--- config.mk ---
export PLATFORM = ihp-sg13g2
export DESIGN_NAME = div_iterative
export DESIGN_NICKNAME = d
export VERILOG_FILES = /design/src/rtl/div_iterative.sv
export SDC_FILE = /design/constraint.sdc
export NUM_CORES = 1
export LEC_CHECK = 0
export BUFFER_PORTS_ARGS = -buffer_cell sg13g2_buf_2
export CORE_UTILIZATION = 50
export DETAILED_ROUTE_END_ITERATION = 12
export HOLD_SLACK_MARGIN = 0.08
export PLACE_DENSITY = 0.8
export SLEW_MARGIN = 10
export SYNTH_ARGS = -nofsm -noshare
export SYNTH_HDL_FRONTEND = slang
export SYNTH_SLANG_ARGS = --single-unit
--- constraint.sdc ---
create_clock -name clock -period 3.1 [get_ports clock]
set_input_delay 0.465 -clock clock [delete_from_list [all_inputs] [get_ports clock]]
set_output_delay 0.465 -clock clock [all_outputs]
set_load 0.02 [all_outputs]
--- src/rtl/div_iterative.sv ---
// Multicycle signed restoring divider: one quotient bit per clock, WIDTH+2 edges start-to-ready.
// A new start in any state aborts the operation in flight; divide-by-zero and INT_MIN/-1 raise data_exception.
module div_iterative #(
  parameter int WIDTH = 32,
  parameter int CNT_W = 6
) (
  input  logic             clock,
  input  logic             reset,
  input  logic             ctrl_DIV,
  input  logic [WIDTH-1:0] data_operandA,
  input  logic [WIDTH-1:0] data_operandB,
  output logic [WIDTH-1:0] data_result,
  output logic [WIDTH-1:0] data_remainder,
  output logic             data_resultRDY,
  output logic             data_exception,
  output logic             data_busy
);

  typedef enum logic [1:0] {S_IDLE, S_RUN, S_FIX, S_DONE} state_t;

  state_t           r_state;
  state_t           w_next;
  logic [WIDTH-1:0] r_p;
  logic [WIDTH-1:0] r_q;
  logic [WIDTH-1:0] r_b;
  logic [CNT_W-1:0] r_cnt;
  logic             r_sign_q;
  logic             r_sign_r;
  logic             r_dz;
  logic             r_ov;
  logic [WIDTH-1:0] r_result;
  logic [WIDTH-1:0] r_remainder;
  logic             r_rdy;
  logic             r_exc;
  logic             r_busy;

  logic [WIDTH-1:0] w_a_abs;
  logic [WIDTH-1:0] w_b_abs;
  logic             w_b_zero;
  logic             w_ovf;
  logic [WIDTH:0]   w_t;
  logic [WIDTH-1:0] w_p_next;
  logic [WIDTH-1:0] w_q_next;
  logic             w_last;

  assign w_a_abs  = data_operandA[WIDTH-1] ? (~data_operandA + WIDTH'(1)) : data_operandA;
  assign w_b_abs  = data_operandB[WIDTH-1] ? (~data_operandB + WIDTH'(1)) : data_operandB;
  assign w_b_zero = (data_operandB == '0);
  assign w_ovf    = (data_operandA == {1'b1, {(WIDTH-1){1'b0}}}) && (data_operandB == '1);

  // P never exceeds |B|-1 <= 2^(WIDTH-1)-1, so the shifted {P,Q[msb]} fits the WIDTH+1 trial difference.
  assign w_t      = {r_p, r_q[WIDTH-1]} - {1'b0, r_b};
  assign w_p_next = w_t[WIDTH] ? {r_p[WIDTH-2:0], r_q[WIDTH-1]} : w_t[WIDTH-1:0];
  assign w_q_next = {r_q[WIDTH-2:0], ~w_t[WIDTH]};
  assign w_last   = (r_cnt == CNT_W'(WIDTH-1));

  always_ff @(posedge clock or negedge reset) begin
    if (!reset) r_state <= S_IDLE;
    else        r_state <= w_next;
  end

  always_comb begin
    w_next = r_state;
    if (ctrl_DIV) begin
      w_next = w_b_zero ? S_DONE : S_RUN;
    end else begin
      case (r_state)
        S_RUN:   if (w_last) w_next = S_FIX;
        S_FIX:   w_next = S_DONE;
        S_DONE:  w_next = S_IDLE;
        default: w_next = S_IDLE;
      endcase
    end
  end

  always_ff @(posedge clock or negedge reset) begin
    if (!reset) begin
      r_p         <= '0;
      r_q         <= '0;
      r_b         <= '0;
      r_cnt       <= '0;
      r_sign_q    <= 1'b0;
      r_sign_r    <= 1'b0;
      r_dz        <= 1'b0;
      r_ov        <= 1'b0;
      r_result    <= '0;
      r_remainder <= '0;
      r_rdy       <= 1'b0;
      r_exc       <= 1'b0;
      r_busy      <= 1'b0;
    end else begin
      // Busy and ready lag the state by one edge, so both cover the DONE->IDLE cycle.
      r_busy <= (r_state != S_IDLE);
      r_rdy  <= 1'b0;
      if (ctrl_DIV) begin
        r_p      <= '0;
        r_q      <= w_a_abs;
        r_b      <= w_b_abs;
        r_cnt    <= '0;
        r_sign_q <= data_operandA[WIDTH-1] ^ data_operandB[WIDTH-1];
        r_sign_r <= data_operandA[WIDTH-1];
        r_dz     <= w_b_zero;
        r_ov     <= w_ovf;
        r_exc    <= 1'b0;
        if (w_b_zero) begin
          r_result    <= '0;
          r_remainder <= data_operandA;
        end
      end else begin
        case (r_state)
          S_RUN: begin
            r_p   <= w_p_next;
            r_q   <= w_q_next;
            r_cnt <= r_cnt + CNT_W'(1);
          end
          S_FIX: begin
            r_result    <= r_sign_q ? (~r_q + WIDTH'(1)) : r_q;
            r_remainder <= r_sign_r ? (~r_p + WIDTH'(1)) : r_p;
          end
          S_DONE: begin
            r_rdy <= 1'b1;
            r_exc <= r_dz | r_ov;
          end
          default: ;
        endcase
      end
    end
  end

  assign data_result    = r_result;
  assign data_remainder = r_remainder;
  assign data_resultRDY = r_rdy;
  assign data_exception = r_exc;
  assign data_busy      = r_busy;

endmodule

==> results of run 1 <==
cell type report:
class                           count  area share, %
Sequential cell                   175           35.2
Timing Repair Buffer              279           9.43
Multi-Input combinational cell   1144           47.7
Inverter                           52           1.16
Clock buffer                       49           6.18
Clock inverter                     15          0.335
state kept, by name (all words and copies together), names as in the netlist:
name,count
data_busy,1
data_exception,1
data_remainder,32
data_result,32
data_resultRDY,1
r_b,32
r_cnt,6
r_dz,1
r_ov,1
r_p,32
r_q,32
r_sign_q,1
r_sign_r,1
r_state,2
worst max path at each step:
stage | end
floorplan | data_result[31]
global placement | data_result[26]
detailed placement | data_result[28]
CTS | r_p[15]
global route | r_p[14]
finish | r_p[15]
cells by family after synthesis:
family                    synth area share, %
xor gates and xnor gates                 12.9
DFF                                      39.7
muxes                                    2.19
buffers and inverters                    6.52
AOI/OAI and AO/OA                        16.2
and+or+nand+nor                          22.4
stage by stage:
stage | power [mW] | util [%] | instances | area (um^2) | hold WS [ps]
global route | 9.20 | 57.5 | 1714 | 24300 | 301
CTS | 8.81 | 57.5 | 1714 | 24300 | 285
finish | 8.80 | 57.5 | 1714 | 24300 | 282
detailed placement | 6.49 | 53.8 | 1650 | 22800 | 275
floorplan | 5.75 | - | 1497 | 21600 | 268
global placement | 6.43 | 53.7 | 1649 | 22700 | 273
metal layers:
| metal | part of all wire [%] | routed length, um |
|---|---|---|
| Metal3 | 42 | 18400 |
| Metal4 | 5.6 | 2500 |
| Metal5 | 0.036 | 16 |
| Metal2 | 53 | 23400 |
power by group:
| group | switching (mW) | internal [mW] |
|---|---|---|
| Sequential | 0.399 | 3.86 |
| Combinational | 1.27 | 0.969 |
| Clock | 0.748 | 1.55 |
| Total | 2.42 | 6.38 |
critical path, stage by stage, from the launching register on:
cell and delay, ps:
dfrbpq_1 260, inv_1 140, a21oi_1 120, nand4_1 170, nor4_1 180, a21oi_1 170
a21oi_1 270, nor3_1 120, nor4_2 280, a22oi_1 130, or4_1 410, buf_1 190
nor2_1 100, xnor2_1 110, a21oi_1 80
layout by cell type, fill, tap and decap left out, types with 11 or more instances in the layout:
cell / n
nor3_1: 41
nand2b_1: 39
mux2_1: 26
xor2_1: 91
buf_16: 16
buf_2: 137
o21ai_1: 189
buf_1: 139
a21o_1: 30
nand3_1: 17
xnor2_1: 101
a21oi_1: 133
nor3_2: 12
inv_1: 67
nor2_1: 153
nor4_1: 11
nor2b_1: 26
and2_1: 14
buf_8: 33
dfrbpq_1: 175
or2_1: 18
nand4_1: 24
a221oi_1: 11
nand2_1: 170
==> out/metrics.csv, run 1 <==
stage;metric;value;unit
run_status;status;finished with violations;
run_status;failed_checks;max-fanout violations;
worst_setup_path;crit_path_end_kind;register;
cts;cts.sink_count;175;
floorplan;initial_core_util;51.0;%
grt;grt_max_degree;17;
final_layout;multi_input_area;11600;um^2
cts;cts_tree;built;
yosys;yosys-top-cells-count;189 x o21ai_1, 175 x dfrbpq_1, 170 x nand2_1;
yosys;netlist_instances;1497;
route;drcViolationCount;0;
cts;clkTransAtPathRegs;30;ps
timing;worst_slew_pin_slew;317;ps
cts;htree_levels;5;
grt;first_global_vias;10500;
yosys;yosysWarnings;1;
cts;cts_setup_buffers;0;
worst_setup_path;reg2reg_to;r_p[15];
final_layout;diodes;0;
final_layout;drive_above_1_share;12.1;%
timing;setup_viol;0;
min_path;hold_path_class;reg -> reg;
floorplan;die_y;243;um
yosys;syn_nets;1564;
grt;grt_pass1_wl;69200;um
cts;cts_buffer_depth;3;
route;drt.antenna.violating_nets;0;
worst_setup_path;required;3340;ps
yosys;syn_area;21600;um^2
job;drv_cap;0;
timing;period_minus_slack;2870;ps
yosys;ys_seq_area_share;39.7;%
worst_setup_path;worstPathMaxFanout;8;
floorplan;io_pins;134;
place;dp_worst_setup_slack;-12.5;ps
cts;numCtsBuffers;49;
worst_setup_path;crit_path_start;r_p[10];
grt;grt_usage;9.87;%
power_and_ir_drop;vdd_ir_drop_max;11100;uV
final_layout;nFillCells;2315;
cts;insertion_delay;380;ps
worst_setup_path;path_class;reg -> reg;
route;drt_iter0_drc;790;
grt;busiest_layer;Metal2;
yosys;synth_top_area_share;39.7;%
worst_setup_path;r2r_slack;230;ps
min_path;min_from;data_result[12];
worst_setup_path;worstSetupStartpointType;register;
final_layout;nets;1768;
timing;setup_slack;231;ps
route;finalWirelength;44300;um
timing;finalClockSkew;13.5;ps
grt;grt.metal4_usage;0.378;%
grt;grt-ovfl-total;0;
worst_setup_path;worst_ep_arrival_time;3110;ps
grt;metal2_usage;25.8;%
yosys;syn_area_per_cell;14.4;um^2
floorplan;die_area;58900;um^2
worst_setup_path;r2r_start;r_p[10];
floorplan;fp-row-count;54;
yosys;synth_top_area_cell;dfrbpq_1;
yosys;synthFlopType;dfrbpq_1;
floorplan;core_area;42300;um^2
route;vias;11000;
timing;slew_headroom;87.4;%
cts;ctsHoldBuffers;0;
floorplan;fp.dieW;243;um
timing;drv_slew;0;
grt;antenna_found_initial;0;
power_and_ir_drop;power_density;362;nW/um^2
final_layout;regArea;8570;um^2
yosys;ys_ff_latch;175;
route;wl_per_cell;25.9;um
grt;use_metal3;14.5;%
floorplan;tap-cell-count;0;
place;dpl.hpwl;35100;um
min_path;hold_path_end;data_result[12];
cts;cts-root-buf;buf_8;
timing;period_share;92.6;%
route;vias_per_cell;6.43;
yosys;synthTopCellsByArea;dfrbpq_1 40%, o21ai_1 7.9%, xnor2_1 6.8%;
cts;ctsResizeCount;0;
timing;tns;0;ps
timing;finalHoldViolCount;0;
worst_setup_path;r2r_cells;14;
timing;fmax;348;MHz
final_layout;syn_to_final_growth;12.8;%
min_path;whs_path_depth;2;
place;routabilityCongestion;0.518;
place;placement.io_buffers;133;
timing;drv_fanout;1;
timing;rsz0062_at_grt;no;
route;drt_first_pass_iters;5;
yosys;post-synth-top-count-cell;o21ai_1;
yosys;synth_cell_types;33;
power_and_ir_drop;leakagePower;1260;nW
No activity file was read; power rests on OpenSTA's default activity.
==> run 2: changes to the inputs <==
CORE_UTILIZATION = 55   (was 50)
PLACE_DENSITY = 0.89   (was 0.8)
clock period = 2.5 ns   (was 3.1 ns; I/O delays follow)
==> run 2 against run 1 <==
  * The flow still finishes with violations (max-fanout violations)
  * Core utilization increased by 7.1 points
  * Die area decreased by 7.8%
  * Flip-flop and latch count unchanged
  * Fmax increased by 20%
  * Wire length increased by 6.8%
  * Cell count increased by 4.3%
  * Design area increased by 3.2%
  * Non-clock buffer count increased by 73
  * Sequential power increased by 23%
  * Critical path depth unchanged
==> out/metrics.csv, run 2 (synthesis results as in run 1) <==
stage;metric;value;unit;change
floorplan;core_area;38900;um^2;-8.2%
power_and_ir_drop;swShare;28.2;%;+0.63 points
cts;htree_levels;5;;unchanged
cts;cts-root-buf;buf_8;;
final_layout;nFillCells;1827;;-21%
grt;grt_max_degree;17;;unchanged
worst_setup_path;worst_ep_arrival_time;2640;ps;-470 ps
worst_setup_path;worstSetupStartpointType;register;;
worst_setup_path;slowest_delay;280;ps;-130 ps
floorplan;die_area;54300;um^2;-7.8%
timing;finalHoldViolCount;0;;unchanged
power_and_ir_drop;intPower;8.02;mW;+26%
timing;finalClockSkew;8.36;ps;-5.14 ps
grt;grt-ovfl-total;0;;unchanged
worst_setup_path;critPathTopFamily;simple AND/OR/NAND/NOR gates;;
power_and_ir_drop;power.switching;3.14;mW;+30%
grt;grt_usage;11.1;%;+1.3 points
timing;setup_viol;0;;unchanged
power_and_ir_drop;pwr-share-seq;46.8;%;-1.6 points
place;routabilityCongestion;0.528;;+1.9%
timing;worst_slew_pin_slew;354;ps;+37.1 ps
floorplan;tap-cell-count;0;;unchanged
min_path;hold_path_class;in -> reg;;
place;dp_worst_setup_slack;-210;ps;-198 ps
cts;clkTransAtPathRegs;30;ps;about the same
floorplan;fp.dieW;233;um;-4.0%
route;wl_per_cell;26.5;um;+2.4%
timing;period_minus_slack;2390;ps;-484 ps
timing;rsz0062_at_grt;yes;;
final_layout;fin_cells;1787;;+4.3%
final_layout;final_cell_mix;197 x buf_1, 189 x o21ai_1, 170 x nand2_1, 170 x dfrbpq_1, 149 x nor2_1;;
floorplan;initial_core_util;55.5;%;+4.5 points
floorplan;io_pins;134;;unchanged
cts;insertion_delay;380;ps;about the same
place;placement.io_buffers;133;;unchanged
final_layout;multi_input_area;11700;um^2;+0.97%
grt;antenna_found_initial;0;;unchanged
timing;slew_headroom;85.9;%;-1.5 points
run_status;status;finished with violations;;
final_layout;regArea;8580;um^2;+0.11%
route;drt_first_pass_iters;4;;-1
grt;grt_pass1_wl;71900;um;+4.0%
final_layout;drive_above_1_share;13.8;%;+1.6 points
cts;numCtsBuffers;49;;unchanged
cts;ctsHoldBuffers;0;;unchanged
cts;cts_tree;built;;
worst_setup_path;r2r_slack;110;ps;-120 ps
final_layout;syn_to_final_growth;16.3;%;
worst_setup_path;path_cells;or4_1 > nor4_2 > nand4_1 > buf_2 > nor4_2 > nand4_1 > or3_1 > nor3_2 > nand2b_1 > or2_1 > o21ai_1 > xnor2_1 > o21ai_1 > mux2_1;;
timing;setup_slack;114;ps;-116 ps
run_status;failed_checks;max-fanout violations;;
worst_setup_path;required;2760;ps;-580 ps
power_and_ir_drop;combPwrFrac;27.5;%;+2.0 points
power_and_ir_drop;vdd_ir_drop_max;11800;uV;+5.7%
worst_setup_path;path_buf_inv;1;;-1
timing;fmax;419;MHz;+20%
timing;drv_fanout;1;;unchanged
worst_setup_path;worstPathMaxFanout;5;;-3
place;dpl.cell_count;1707;;+3.5%
worst_setup_path;cpMaxStageDelayCell;or4_1;;
cts;cts_buffer_depth;3;;unchanged
timing;drv_slew;0;;unchanged
route;drt.antenna.violating_nets;0;;unchanged
final_layout;diodes;0;;unchanged
worst_setup_path;path_class;reg -> reg;;
cts;cts.sink_count;175;;unchanged
power_and_ir_drop;leakagePower;1050;nW;-17%
route;vias_per_cell;6.52;;+1.4%
route;drt_iter0_drc;842;;+6.6%
route;finalWirelength;47300;um;+6.8%
timing;period_share;95.4;%;+2.9 points
power_and_ir_drop;power_density;444;nW/um^2;+23%
floorplan;die_y;233;um;-4.0%
final_layout;layout_commonest_cell;buf_1;;
job;drv_cap;0;;unchanged
grt;first_global_vias;10800;;+2.9%
place;dpl.hpwl;36500;um;+3.9%
floorplan;fp-row-count;52;;-3.7%
power_and_ir_drop;pwr-share-clk;25.6;%;-0.5 points
route;drcViolationCount;0;;unchanged
worst_setup_path;crit_path_end_kind;register;;
final_layout;nets;1841;;+4.1%
route;vias;11700;;+5.7%
==> run 2: final cells by class <==
class | count | share of cell area (%)
clock buffers | 49 | 5.99
clock inverters | 15 | 0.325
repair buffers | 352 | 11.7
inverters | 52 | 1.13
multi-input cells | 1144 | 46.7
flip-flops and latches | 175 | 34.2
==> run 2: timing repair <==
action | 4_1_cts | 5_1_grt
gates cloned | 0 | 0
endpoints found under the hold margin | 0 | 0
pin swaps | 2 | 16
setup buffers | 1 | 15
setup endpoints to repair | 30 | 45
gates resized for setup | 1 | 26
==> run 2: stage by stage <==
step	total power [mW]	TNS (ps)	utilization (%)	hold slack, ps	cell area, um^2
finish	11.2	0	64.6	246	25100
global placement	8.02	-4910	59.8	271	23200
floorplan	7.13	-9510	-	268	21600
detailed placement	8.15	-10600	59.8	276	23200
global route	11.6	-199	64.6	223	25100
CTS	11.0	0	63.9	217	24800
==> run 2: power groups by stage <==
stage               registers (mW)  clock network, mW  logic [mW]
floorplan                     5.27                  0        1.86
global placement              5.22                  0        2.81
detailed placement            5.24                  0        2.91
CTS                           5.22               2.86        2.96
global route                  5.30               3.01        3.33
finish                        5.23               2.86        3.07
==> run 2: worst paths after layout <==
kind	startpoint	to	cells after the start
worst max-delay path	r_p[3]	data_remainder[31]	14
worst min-delay path	data_operandB[13]	r_b[13]	3
worst max register to register	r_p[3]	data_remainder[31]	14
worst min register to register	data_result[29]	data_result[29]	2
max in group asynchronous	reset	data_exception	4
min in group asynchronous	reset	r_q[23]	2
==> run 2: layer usage <==
layer | wire, um | vias to the layer above | global-route usage, %
Metal5 | 88 | - | 0
Metal4 | 4050 | 13 | 1.27
Metal3 | 18800 | 576 | 15.6
Metal2 | 24400 | 5345 | 29.4
Metal1 | - | 5717 | -
==> run 2: worst register-to-register path: cells and delay by family, from the launching register on <==
kind	cells	stage delay (ps)
and+or+nand+nor	9	1540
buffers and inverters	1	120
DFF	1	230
AOI/OAI and AO/OA	2	180
xor gates and xnor gates	1	110
muxes	1	110
==> run 3: changes to the inputs <==
CTS_BUF_LIST = sg13g2_buf_8   (was default)
RECOVER_POWER = 100   (was default)
==> run 3 against run 2 <==
  * The run still ends with max-fanout violations unresolved
  * Wire length down 1.6%
  * Sequential share of layout area increased by 0.51 points
  * Core utilization down 0.95 points
  * Via count down 1.3%
  * Flip-flop and latch count is the same
==> out/metrics.csv, run 3 (synthesis results as in run 1) <==
stage;metric;value;unit;change
run_status;status;finished with violations;;
run_status;failed_checks;max-fanout violations;;
final_layout;regArea;8580;um^2;unchanged
timing;setup_slack;104;ps;-10.5 ps
power_and_ir_drop;leakagePower;1040;nW;-0.15%
grt;grt_usage;11.0;%;-0.12 points
final_layout;final_util;63.6;%;-0.95 points
timing;finalHoldViolCount;0;;unchanged
cts;cts.sink_count;175;;unchanged
worst_setup_path;required;2680;ps;-80 ps
final_layout;design_area;24700;um^2;-1.5%
place;routabilityCongestion;0.528;;unchanged
cts;cts_tree;built;;
floorplan;fp.dieW;233;um;unchanged
job;drv_cap;0;;unchanged
grt;grt_max_degree;17;;unchanged
route;drt.antenna.violating_nets;0;;unchanged
power_and_ir_drop;power.total;10.5;mW;-5.6%
timing;setup_viol;0;;unchanged
route;metal2Wirelength;24400;um;about the same
worst_setup_path;worstPathMaxFanout;8;;+3
min_path;whs_path_depth;2;;-1
final_layout;final_cell_mix;261 x buf_1, 189 x o21ai_1, 170 x nand2_1, 170 x dfrbpq_1, 144 x nor2_1;;
route;drcViolationCount;0;;unchanged
timing;period_share;95.9;%;+0.42 points
place;dp_worst_setup_slack;-210;ps;unchanged
timing;tns;0;ps;unchanged
floorplan;core_area;38900;um^2;unchanged
final_layout;drive_above_1_share;10.1;%;-3.7 points
route;drt_first_pass_iters;5;;+1
min_path;hold_path_end;data_result[29];;
final_layout;multi_input_area;11700;um^2;unchanged
floorplan;fp-row-count;52;;unchanged
final_layout;diodes;0;;unchanged
grt;grt-ovfl-total;0;;unchanged
floorplan;initial_core_util;55.5;%;unchanged
final_layout;nets;1837;;-0.22%
place;dpl.hpwl;36500;um;unchanged
floorplan;io_pins;134;;unchanged
route;vias_per_cell;6.45;;-1.1%
power_and_ir_drop;power_density;426;nW/um^2;-4.2%
final_layout;fin_cells;1783;;-0.22%
power_and_ir_drop;vdd_ir_drop_max;10700;uV;-9.2%
floorplan;die_area;54300;um^2;unchanged
timing;drv_slew;0;;unchanged
timing;whs;280;ps;+33.4 ps
final_layout;layout_commonest_cell;buf_1;;
worst_setup_path;reg2reg_to;r_p[14];;
timing;drv_fanout;1;;unchanged
timing;slew_headroom;86.1;%;+0.20 points
route;wl_metal3;18500;um;-1.2%
cts;numCtsBuffers;49;;unchanged
final_layout;nFillCells;1907;;+4.4%
floorplan;tap-cell-count;0;;unchanged
cts;cts-root-buf;buf_8;;
place;place_area;23200;um^2;unchanged
cts;clkTransAtPathRegs;30;ps;about the same
route;wl_per_cell;26.1;um;-1.3%
cts;cts_buffer_depth;3;;unchanged
worst_setup_path;r2r_slack;100;ps;about the same
cts;insertion_delay;320;ps;-60 ps
timing;period_minus_slack;2400;ps;+10.5 ps
worst_setup_path;worst_ep_arrival_time;2580;ps;-60 ps
worst_setup_path;r2r_start;r_b[14];;
timing;rsz0062_at_grt;yes;;
place;placement.io_buffers;133;;unchanged
min_path;min_from;data_result[29];;
worst_setup_path;path_class;reg -> reg;;
timing;worst_slew_pin_slew;349;ps;-4.97 ps
min_path;hold_path_class;reg -> reg;;
final_layout;syn_to_final_growth;14.6;%;
route;finalWirelength;46600;um;-1.6%
route;vias;11500;;-1.3%
worst_setup_path;crit_path_start;r_b[14];;
place;dpl.cell_count;1707;;unchanged
worst_setup_path;r2r_cells;16;;+2
floorplan;die_y;233;um;unchanged
grt;first_global_vias;10800;;-0.55%
timing;finalClockSkew;15.7;ps;+7.36 ps
grt;antenna_found_initial;0;;unchanged
worst_setup_path;worstSetupStartpointType;register;;
cts;htree_levels;5;;unchanged
worst_setup_path;crit_path_end_kind;register;;
route;drt_iter0_drc;818;;-2.9%
timing;fmax;417;MHz;-0.44%
grt;grt_pass1_wl;71300;um;-0.85%
route;routed-wl-metal4;3590;um;-11%
-- run 3: cell count changes in the layout (fill, tap and decap cells not counted), moves of 2 or more --
cell     previous run  this run
buf_2             142        70
buf_1             197       261
buf_8              37        55
buf_16             16         3
nor2_1            149       144
nor2_2              4         9
a21oi_1           128       130
a21oi_2             5         3
-- run 3: how the worst max path moves through the flow --
stage | endpoint | depth (start not counted)
after global routing | r_p[7] | 17
after global placement | data_remainder[12] | 15
after floorplan | data_result[31] | 19
final | r_p[14] | 16
after detailed placement | data_remainder[2] | 16
after CTS | r_p[14] | 17
-- run 3: power by group --
part / total (mW) / switching [mW] / internal, mW
sequential: 5.22 / 0.423 / 4.79
clock: 2.31 / 0.856 / 1.45
combinational: 3.01 / 1.75 / 1.26
total: 10.5 / 3.03 / 7.51
-- run 3: layout make-up --
type	instances	area share, %
clock buffer	49	4.67
inverter	52	1.14
sequential	175	34.7
clock inverter	15	0.330
timing repair buffer	348	11.8
multi-input combinational	1144	47.4
-- run 3: layer usage --
metal   share of wire [%]  global-route usage (%)  vias to the layer above
Metal1                  -                       -                     5706
Metal4                7.7                   0.770                        7
Metal3                 40                    15.6                      526
Metal2                 52                    29.2                     5255
Metal5              0.088                       0                        -
-- run 3: what timing repair did --
| action | 4_1_cts | 5_1_grt |
|---|---|---|
| setup buffers | 4 | 8 |
| setup endpoints to repair | 30 | 54 |
| pin swaps | 4 | 19 |
| gates resized for setup | 2 | 43 |
| hold buffers | 0 | 0 |
-- run 3: worst max-delay path: stages, from the launching register on --
cell and delay (ps):
dfrbpq_2 200, nand2b_2 100, and4_1 160, nand4_1 150
nor4_2 180, a21oi_2 110, a21oi_2 160, nor3_2 70
nor4_2 210, a22oi_1 120, or4_1 230, buf_8 110
buf_16 80, buf_16 70, nor2_2 70, xnor2_1 130
a21oi_1 100
